## config.mk

```make
export PLATFORM = ihp-sg13g2
export DESIGN_NAME = div_issue_ctrl
export DESIGN_NICKNAME = d
export VERILOG_FILES = /design/src/rtl/div_pkg.sv /design/src/rtl/resp_fifo.sv /design/src/rtl/div_issue_ctrl.sv
export SDC_FILE = /design/constraint.sdc
export NUM_CORES = 2
export LEC_CHECK = 0
export BUFFER_PORTS_ARGS = -buffer_cell sg13g2_buf_1
export CORE_MARGIN = 35
export CORE_UTILIZATION = 60
export CTS_BUF_LIST = sg13g2_buf_4
export DETAILED_ROUTE_END_ITERATION = 10
export PLACE_DENSITY = 0.91
export SETUP_SLACK_MARGIN = 0.2
export SLEW_MARGIN = 15
export SYNTH_ARGS = -nofsm -noshare
export SYNTH_HDL_FRONTEND = slang
export SYNTH_SLANG_ARGS = --single-unit
```

## constraint.sdc

```tcl
create_clock -name clk_in -period 4.15 [get_ports clk_in]
set_input_delay 0.83 -clock clk_in [delete_from_list [all_inputs] [get_ports clk_in]]
set_output_delay 0.83 -clock clk_in [all_outputs]
set_load 0.1 [all_outputs]
```

## src/rtl/div_pkg.sv

```systemverilog
// Shared types for the divider issue controller: tracking-pipeline entry and
// response record. Field widths come from the package defaults below; the
// controller's WIDTH/TAG_W parameters must match them.
package div_pkg;

  localparam int DIV_LATENCY_DEFAULT = 16;
  localparam int DIV_WIDTH_DEFAULT   = 32;
  localparam int DIV_TAG_W_DEFAULT   = 8;

  // One in-flight request, travelling alongside the divider's internal pipe.
  typedef struct packed {
    logic                         valid;
    logic [DIV_TAG_W_DEFAULT-1:0] tag;
    logic                         dbz;
    logic                         dividend_sign;
    logic [DIV_WIDTH_DEFAULT-1:0] dividend;
  } trk_t;

  // Finished result as stored in the response FIFO.
  typedef struct packed {
    logic [DIV_WIDTH_DEFAULT-1:0] quotient;
    logic [DIV_WIDTH_DEFAULT-1:0] remainder;
    logic [DIV_TAG_W_DEFAULT-1:0] tag;
    logic                         dbz;
  } rsp_t;

endpackage

```

## src/rtl/resp_fifo.sv

```systemverilog
// Synchronous response FIFO. Pointers carry one extra wrap bit so full and
// empty are distinguished without a separate flag. Storage is not reset.
module resp_fifo
  import div_pkg::*;
#(
  parameter int DEPTH = 32
) (
  input  logic                     clk_i,
  input  logic                     rst_ni,
  input  logic                     wr_en_i,
  input  rsp_t                     wr_data_i,
  input  logic                     rd_en_i,
  output rsp_t                     rd_data_o,
  output logic                     full_o,
  output logic                     empty_o,
  output logic [$clog2(DEPTH):0]   count_o
);

  localparam int AW = $clog2(DEPTH);
  localparam int PW = AW + 1;

  rsp_t          mem_q [DEPTH];
  logic [PW-1:0] wr_ptr_q, wr_ptr_d;
  logic [PW-1:0] rd_ptr_q, rd_ptr_d;
  logic          do_wr, do_rd;

  assign count_o   = wr_ptr_q - rd_ptr_q;
  assign full_o    = (count_o == PW'(DEPTH));
  assign empty_o   = (count_o == '0);
  assign do_wr     = wr_en_i & ~full_o;
  assign do_rd     = rd_en_i & ~empty_o;
  assign rd_data_o = mem_q[rd_ptr_q[AW-1:0]];

  // Pointer advance for accepted writes and reads.
  always_comb begin
    wr_ptr_d = wr_ptr_q;
    rd_ptr_d = rd_ptr_q;
    if (do_wr) wr_ptr_d = wr_ptr_q + PW'(1);
    if (do_rd) rd_ptr_d = rd_ptr_q + PW'(1);
  end

  // Pointer registers; cleared on reset so the FIFO starts empty.
  always_ff @(posedge clk_i or negedge rst_ni) begin
    if (!rst_ni) begin
      wr_ptr_q <= '0;
      rd_ptr_q <= '0;
    end else begin
      wr_ptr_q <= wr_ptr_d;
      rd_ptr_q <= rd_ptr_d;
    end
  end

  // Entry storage, written at the tail.
  always_ff @(posedge clk_i) begin
    if (do_wr) mem_q[wr_ptr_q[AW-1:0]] <= wr_data_i;
  end

endmodule

```

## src/rtl/div_issue_ctrl.sv

```systemverilog
// Issue controller around the pipelined signed divider. Requests are accepted
// against a credit count covering both in-flight work and buffered results,
// so the non-stallable divider can never overrun the response FIFO.
module div_issue_ctrl
  import div_pkg::*;
#(
  parameter int WIDTH       = DIV_WIDTH_DEFAULT,
  parameter int TAG_W       = DIV_TAG_W_DEFAULT,
  parameter int DIV_LATENCY = DIV_LATENCY_DEFAULT,
  parameter int FIFO_DEPTH  = 32
) (
  input  logic                    clk_in,
  input  logic                    rst_n_in,
  input  logic                    req_valid_in,
  output logic                    req_ready_out,
  input  logic signed [WIDTH-1:0] req_dividend_in,
  input  logic signed [WIDTH-1:0] req_divisor_in,
  input  logic        [TAG_W-1:0] req_tag_in,
  output logic                    div_valid_out,
  output logic signed [WIDTH-1:0] div_dividend_out,
  output logic signed [WIDTH-1:0] div_divisor_out,
  input  logic                    div_valid_in,
  input  logic signed [WIDTH-1:0] div_quotient_in,
  input  logic        [WIDTH-1:0] div_remainder_in,
  output logic                    rsp_valid_out,
  input  logic                    rsp_ready_in,
  output logic signed [WIDTH-1:0] rsp_quotient_out,
  output logic signed [WIDTH-1:0] rsp_remainder_out,
  output logic        [TAG_W-1:0] rsp_tag_out,
  output logic                    rsp_dbz_out,
  output logic                    err_out
);

  localparam int CRED_W = $clog2(FIFO_DEPTH + 1);
  localparam int BLNK_W = $clog2(DIV_LATENCY + 1);

  logic              accept, pop;
  logic              req_ready_q, req_ready_d;
  logic [CRED_W-1:0] credits_q, credits_d;
  logic [BLNK_W-1:0] blank_q, blank_d;
  logic              err_q, err_d;
  logic              req_dbz;

  trk_t              trk_q [DIV_LATENCY];
  trk_t              trk_in, trk_tail;

  rsp_t              fifo_wdata, fifo_rdata;
  logic              fifo_wr, fifo_full, fifo_empty;
  logic [$clog2(FIFO_DEPTH):0] fifo_cnt;
  logic              unused_fifo_cnt;

  assign req_ready_out = req_ready_q;
  assign accept        = req_valid_in & req_ready_q;
  assign pop           = rsp_valid_out & rsp_ready_in;
  assign req_dbz       = (req_divisor_in == '0);
  assign err_out       = err_q;

  // Issue path: a zero divisor is replaced by 0/1 so the slot is still used
  // and the result stays in order; operands are zero when idle.
  always_comb begin
    div_valid_out    = accept;
    div_dividend_out = '0;
    div_divisor_out  = '0;
    if (accept) begin
      if (req_dbz) begin
        div_dividend_out = '0;
        div_divisor_out  = WIDTH'(1);
      end else begin
        div_dividend_out = req_dividend_in;
        div_divisor_out  = req_divisor_in;
      end
    end
  end

  // Entry loaded into stage 0 of the tracking pipeline on accept.
  always_comb begin
    trk_in               = '0;
    trk_in.valid         = accept;
    trk_in.tag           = req_tag_in;
    trk_in.dbz           = req_dbz;
    trk_in.dividend_sign = req_dividend_in[WIDTH-1];
    trk_in.dividend      = req_dividend_in;
  end

  // Tracking pipeline, same depth as the divider; only the valid bits reset.
  always_ff @(posedge clk_in or negedge rst_n_in) begin
    if (!rst_n_in) begin
      for (int i = 0; i < DIV_LATENCY; i++) trk_q[i].valid <= 1'b0;
    end else begin
      trk_q[0] <= trk_in;
      for (int i = 1; i < DIV_LATENCY; i++) trk_q[i] <= trk_q[i-1];
    end
  end

  assign trk_tail = trk_q[DIV_LATENCY-1];

  // Credit bookkeeping and registered ready. The blanking counter masks the
  // divider's output for DIV_LATENCY cycles after reset: the divider is not
  // reset and keeps draining work issued before it, which the now-empty
  // tracking pipeline no longer expects.
  always_comb begin
    credits_d = credits_q;
    case ({accept, pop})
      2'b10:   credits_d = credits_q + CRED_W'(1);
      2'b01:   credits_d = credits_q - CRED_W'(1);
      default: credits_d = credits_q;
    endcase
    req_ready_d = (credits_d < CRED_W'(FIFO_DEPTH));
    blank_d     = (blank_q != '0) ? blank_q - BLNK_W'(1) : blank_q;
    err_d       = err_q | ((blank_q == '0) & (trk_tail.valid != div_valid_in));
  end

  // Control registers: credits, ready, post-reset blanking and sticky error.
  always_ff @(posedge clk_in or negedge rst_n_in) begin
    if (!rst_n_in) begin
      credits_q   <= '0;
      req_ready_q <= 1'b0;
      blank_q     <= BLNK_W'(DIV_LATENCY);
      err_q       <= 1'b0;
    end else begin
      credits_q   <= credits_d;
      req_ready_q <= req_ready_d;
      blank_q     <= blank_d;
      err_q       <= err_d;
    end
  end

  // Result formation at the pipeline tail: divide-by-zero returns the
  // original dividend, otherwise the remainder magnitude takes the
  // dividend's sign.
  always_comb begin
    fifo_wr    = trk_tail.valid;
    fifo_wdata = '0;
    fifo_wdata.tag = trk_tail.tag;
    if (trk_tail.dbz) begin
      fifo_wdata.quotient  = '0;
      fifo_wdata.remainder = trk_tail.dividend;
      fifo_wdata.dbz       = 1'b1;
    end else begin
      fifo_wdata.quotient  = div_quotient_in;
      fifo_wdata.remainder = trk_tail.dividend_sign ? -div_remainder_in
                                                    : div_remainder_in;
      fifo_wdata.dbz       = 1'b0;
    end
  end

  resp_fifo #(
    .DEPTH (FIFO_DEPTH)
  ) u_fifo (
    .clk_i     (clk_in),
    .rst_ni    (rst_n_in),
    .wr_en_i   (fifo_wr),
    .wr_data_i (fifo_wdata),
    .rd_en_i   (pop),
    .rd_data_o (fifo_rdata),
    .full_o    (fifo_full),
    .empty_o   (fifo_empty),
    .count_o   (fifo_cnt)
  );

  assign unused_fifo_cnt   = ^fifo_cnt;
  assign rsp_valid_out     = ~fifo_empty;
  assign rsp_quotient_out  = fifo_rdata.quotient;
  assign rsp_remainder_out = fifo_rdata.remainder;
  assign rsp_tag_out       = fifo_rdata.tag;
  assign rsp_dbz_out       = fifo_rdata.dbz;

endmodule

```

# Word level (Yosys, flattened, before mapping)
# Memory sizes are Yosys's and may differ from the RTL's.
# Cells that the tools add are included.
# totals
ff_bits,713
latchBits,0
mem_bits_rw,2336
romBits,0
elab_cells,121
memories,1
# memory_table
memory,depth,width,rd,rd_clocked_by_memory_dff,write_ports,line_no,source
u_fifo.mem_q,32,73,1,0,1,resp_fifo.sv:22,rsp_t mem_q [DEPTH];
# op_classes
addsub,7
n_mul,0
div,0
magnitude_cmp,1
eq_ne,4
shifts,0
mux,10
n_bitwise,8
reduce_logical,4
# op_table
cell,n
$mux W32,5
$mux W64,1
$logic_not A32 Y1,1
$neg A32 Y32,1
$add A6 B1 Y6 const B,3
$pmux W6 S2,1
$eq A6 B6 Y1 const B,1
$logic_not A6 Y1,1
$lt A6 B6 Y1 const B,1
$sub A6 B1 Y6 const B,1
$sub A6 B6 Y6,1
$and A1 B1 Y1,5
$logic_not A5 Y1,1
$reduce_bool A5 Y1,1
$sub A5 B1 Y5 const B,1
$mux W1,3
$eq A2 B1 Y1 const B,1
$eq A2 B2 Y1 const B,1
$not A1 Y1,2
$ne A1 B1 Y1,1
$or A1 B1 Y1,1

# Depth between registers and ports, before layout
# logic_depth
depth_word,7
depth_mapped,15

# Cells and area by module
# Synthesis repeated with hierarchy kept, for this count alone.
# unflattened
hier_cells,8267
area_unflattened_um2,251760.4
# modules_own_cells
module,n_inst,cells_per_inst,area_per_inst_um2,seq_area_each_um2
resp_fifo,1,6450,201717.7,115025.7
div_issue_ctrl,1,1817,50042.7,33557.3

# Worst setup path after synthesis
# OpenSTA, ideal clock, no wires.
# synth_path
path_type,input to output
start,in req_valid_in
end,out div_divisor_out[22]
arrival_time_ns,2.048
required_time_ns,3.320
setup_slack_ns,1.272
cell_stages,5
path_buffers,3
path_cell_list,and2_1 buf_1 buf_1 buf_1 and2_1
# synth_between
elab_chain_len,2
# synth_rtl
element,line_no,source
start: declaration,div_issue_ctrl.sv:14,"input logic req_valid_in,"
$and A1 B1 Y1,div_issue_ctrl.sv:53,assign accept = req_valid_in & req_ready_q;
net div_valid_out,div_issue_ctrl.sv:19,"output logic div_valid_out,"
$mux W32,div_issue_ctrl.sv:64,if (accept) begin
end: declaration,div_issue_ctrl.sv:21,"output logic signed [WIDTH-1:0] div_divisor_out,"
# The timed path passes the listed nets, and every way through them passes these cells.

# Final worst setup path
# layout_path
start,reg u_fifo.rd_ptr_q[2]
end,mem u_fifo.mem_q[20][69] (netlist name)
# layout_between
elab_chain_len,6
# layout_rtl
element,line_no,source
start: declaration,resp_fifo.sv:24,"logic [PW-1:0] rd_ptr_q, rd_ptr_d;"
start signal: assignment,resp_fifo.sv:49,rd_ptr_q <= rd_ptr_d;
$sub A6 B6 Y6,resp_fifo.sv:27,assign count_o = wr_ptr_q - rd_ptr_q;
$eq A6 B6 Y1,resp_fifo.sv:28,assign full_o = (count_o == PW'(DEPTH));
$not A1 Y1,resp_fifo.sv:30,assign do_wr = wr_en_i & ~full_o;
$and A1 B1 Y1,resp_fifo.sv:30,
$mux W1,resp_fifo.sv:55,if (do_wr) mem_q[wr_ptr_q[AW-1:0]] <= wr_data_i;
$mux W1 (implied by the code),resp_fifo.sv:55,
end: declaration,resp_fifo.sv:22,
# Every way passes these cells.

==> impl_metrics.ini <==
[run_status]
status = finished, violations left
violations = max-fanout violations

[timing]
slew-limit-headroom_pct = 58.4
slew_viol_final = 0
rsz0062_at_grt = yes
fmax_ghz = 0.268
final.period_utilization_pct = 90.0
skew_ns = 0.0479
setup_violations = 0
tightest_slew_ns = 1.04
drv_fanout = 1
worst_slack_ns = 0.414
whs_ns = 0.197
min_period_ns = 3.74
setup_tns_ns = 0
hold_viol_final = 0

[clock_tree]
clk_latency_ns = 0.80
clk_pin_slew_ns = 0.05
cts_root_buf = buf_4
clock_path_buffers = 4
numCtsBuffers = 644
cts_sinks = 3033
hold_buffers = 0
htree_levels = 7
cts_tree = built

[worst_setup_path]
cp_common_cell = buf_1
cp_top_family = simple AND/OR/NAND/NOR gates
path_cells = nand2b_1, nand4_1, and4_1, or4_1, nand3_1, buf_1, buf_1, buf_1, nand3_1, buf_1, buf_1, buf_1, nand2_1, o21ai_1
cp_slowest_cell = nand3_1
worst-path-max-fanout = 8
critical_path.startpoint_type = flop
cp_data_arrival_time_ns = 4.38
worstPathRequired_ns = 4.80
max_stage_delay_ns = 0.69
critPathBufInv = 6
worst_setup_path_end_kind = flop
critical_path_class = reg2reg

[logic_synthesis]
avgSynthCellArea_um2 = 23.4
yosysWarnings = 17
synth-seq-cells = 3033
synth_area_leaders = dfrbpq_1 (61%), mux4_1 (11%), o21ai_1 (7.8%)
ys_types = 35
synthCells = 10500
synth_area_leader_cell = dfrbpq_1
yosysSeqAreaShare_pct = 60.6
synth_top_area_share_pct = 60.6
synth_top_flop_cell = dfrbpq_1
synth_area_mm2 = 0.245

[power]
power_density_mw_per_mm2 = 356
p_leak_nw = 10100
irDropWorstVdd_mv = 9.14

[floorplanning]
coreArea_mm2 = 0.406
nWellTaps = 0
num_io_pins = 282
die_y_um = 709
initial_core_util_pct = 60.4
die_area_mm2 = 0.503
fp.dieW_um = 709
rows = 168

[layout]
diodes = 0
final_cell_area_mm2 = 0.279
layout.nets = 14900
fin_cells = 15100
drive_gt1_share_pct = 6.60
area_growth_pct = 13.8

[worst_hold_path]
hp-class = reg2reg

[place]
placed_area_mm2 = 0.268
gp_congestion = 0.516
pre_cts_slack_ns = 0.564
dp_hpwl_mm = 360
numPlacedInstances = 14100
numPortBuffers = 281

[grt]
grtUsageTotal_pct = 12.2
grt_pass1_vias = 95000
grt_overflow = 0
grt_antenna_before_repair = 8
grt_pass1_wl_mm = 742
grt_max_degree = 17

[drt]
first_pass_iters = 5
routed-wl-metal3_mm = 206
drcViolationCount = 0
ant_nets = 0
wl_mm = 500
drtIter0Drc = 7481
wl_metal4_mm = 40.4
num_vias = 94800
vias_per_cell = 6.30
wire_per_inst_um = 33.2
wl_metal2_mm = 252

[flow_run]
drv_cap = 0
[state kept, by name (all words and copies together) (netlist names)]
name and flops:
req_ready_out 1, blank_q 5, fifo_wdata 8, u_fifo.rd_ptr_q 6, err_out 1, credits_q 6, u_fifo.mem_q 2336, fifo_wr 1
u_fifo.wr_ptr_q 6, trk_q 663
[area by class of cell]
cell class                      instances  area (um^2)
Inverter                                8         45.4
Timing Repair Buffer                 1820        14000
Clock inverter                        252         1460
Clock buffer                          657         9540
Sequential cell                      3033       149000
Multi-Input combinational cell       6291        83700
Fill cell                           15900       127000
Tie cell                             2992        21700
[path summary, 6_finish.rpt]
| check | start | slack [ns] | cells after the start | end |
|---|---|---|---|---|
| setup / recovery | u_fifo.rd_ptr_q[2] | 0.41 | 14 | u_fifo.mem_q[20][69] |
| hold / removal | trk_q[601] | 0.20 | 0 | trk_q[558] |
| setup reg to reg | u_fifo.rd_ptr_q[2] | 0.41 | 14 | u_fifo.mem_q[20][69] |
| hold reg to reg | trk_q[601] | 0.20 | 0 | trk_q[558] |
| max in group asynchronous | rst_n_in | 2.57 | 6 | trk_q[601] |
| min in group asynchronous | rst_n_in | 0.61 | 2 | err_out |
[cell usage in the layout, fill, tap and decap left out, drive strengths merged, types with 3 or more instances in the layout]
cell	count
a21oi	37
or4	7
a22oi	6
xnor2	29
o21ai	2100
nand2	2134
nor2	30
dfrbpq	3033
nand3b	3
nor4	11
mux4	730
mux2	985
nor3	12
and2	85
nand3	47
buf	2477
xor2	24
tiehi	2992
nor2b	11
nand2b	11
or2	9
nand4	7
or3	7
inv	260
[through the flow]
stage	util, %	power [W]
floorplan	-	0.0782
global placement	66.0	0.0841
detailed placement	66.0	0.0855
CTS	68.7	0.0988
global route	68.7	0.103
finish	68.7	0.0993
[power by group]
group / switching [W] / internal [W]
combinational: 0.0156 / 0.0137
clock: 0.00717 / 0.00602
sequential: 0.00423 / 0.0526
[per-layer routing]
layer | share of wire [%] | up-vias | GRT usage (%)
Metal1 | - | 45900 | -
Metal3 | 41 | 4631 | 18.4
Metal5 | 0.14 | - | 0
Metal2 | 50 | 44100 | 30.4
Metal4 | 8.1 | 114 | 1.30
[logic make-up after synthesis]
logic type      share of synthesized area [%]
flops                                    60.6
simple gates                             7.25
other cells                           0.00296
mux                                      18.6
xor+xnor                                0.314
buf+inv                                  5.31
compound gates                           7.94
[Yosys cell counts (10+ instances only)]
library cell	count
buf_8	108
buf_2	164
nand2_1	2134
nor4_1	11
buf_4	334
o21ai_1	2100
and2_1	85
buf_1	527
nand3_1	47
dfrbpq_1	3033
nand2b_1	10
nor2_1	30
nor3_1	11
xor2_1	24
a21oi_1	35
mux4_1	730
nor2b_1	11
mux2_1	985
xnor2_1	29
[worst reg2reg max path: stages (launching register included)]
cell      delay, ns
dfrbpq_1       0.36
nand2b_1       0.16
nand4_1        0.33
and4_1         0.20
or4_1          0.24
nand3_1        0.12
buf_1          0.17
buf_1          0.15
buf_1          0.19
nand3_1        0.69
buf_1          0.30
buf_1          0.26
buf_1          0.25
nand2_1        0.10
o21ai_1        0.07
[repair_timing]
item / in CTS / in global routing
endpoints found under the setup margin: 57 / 74
setup buffers: 0 / 2
resized for setup: 77 / 61
gates cloned: 0 / 0
Note: power is estimated with default switching activity, not from simulation.
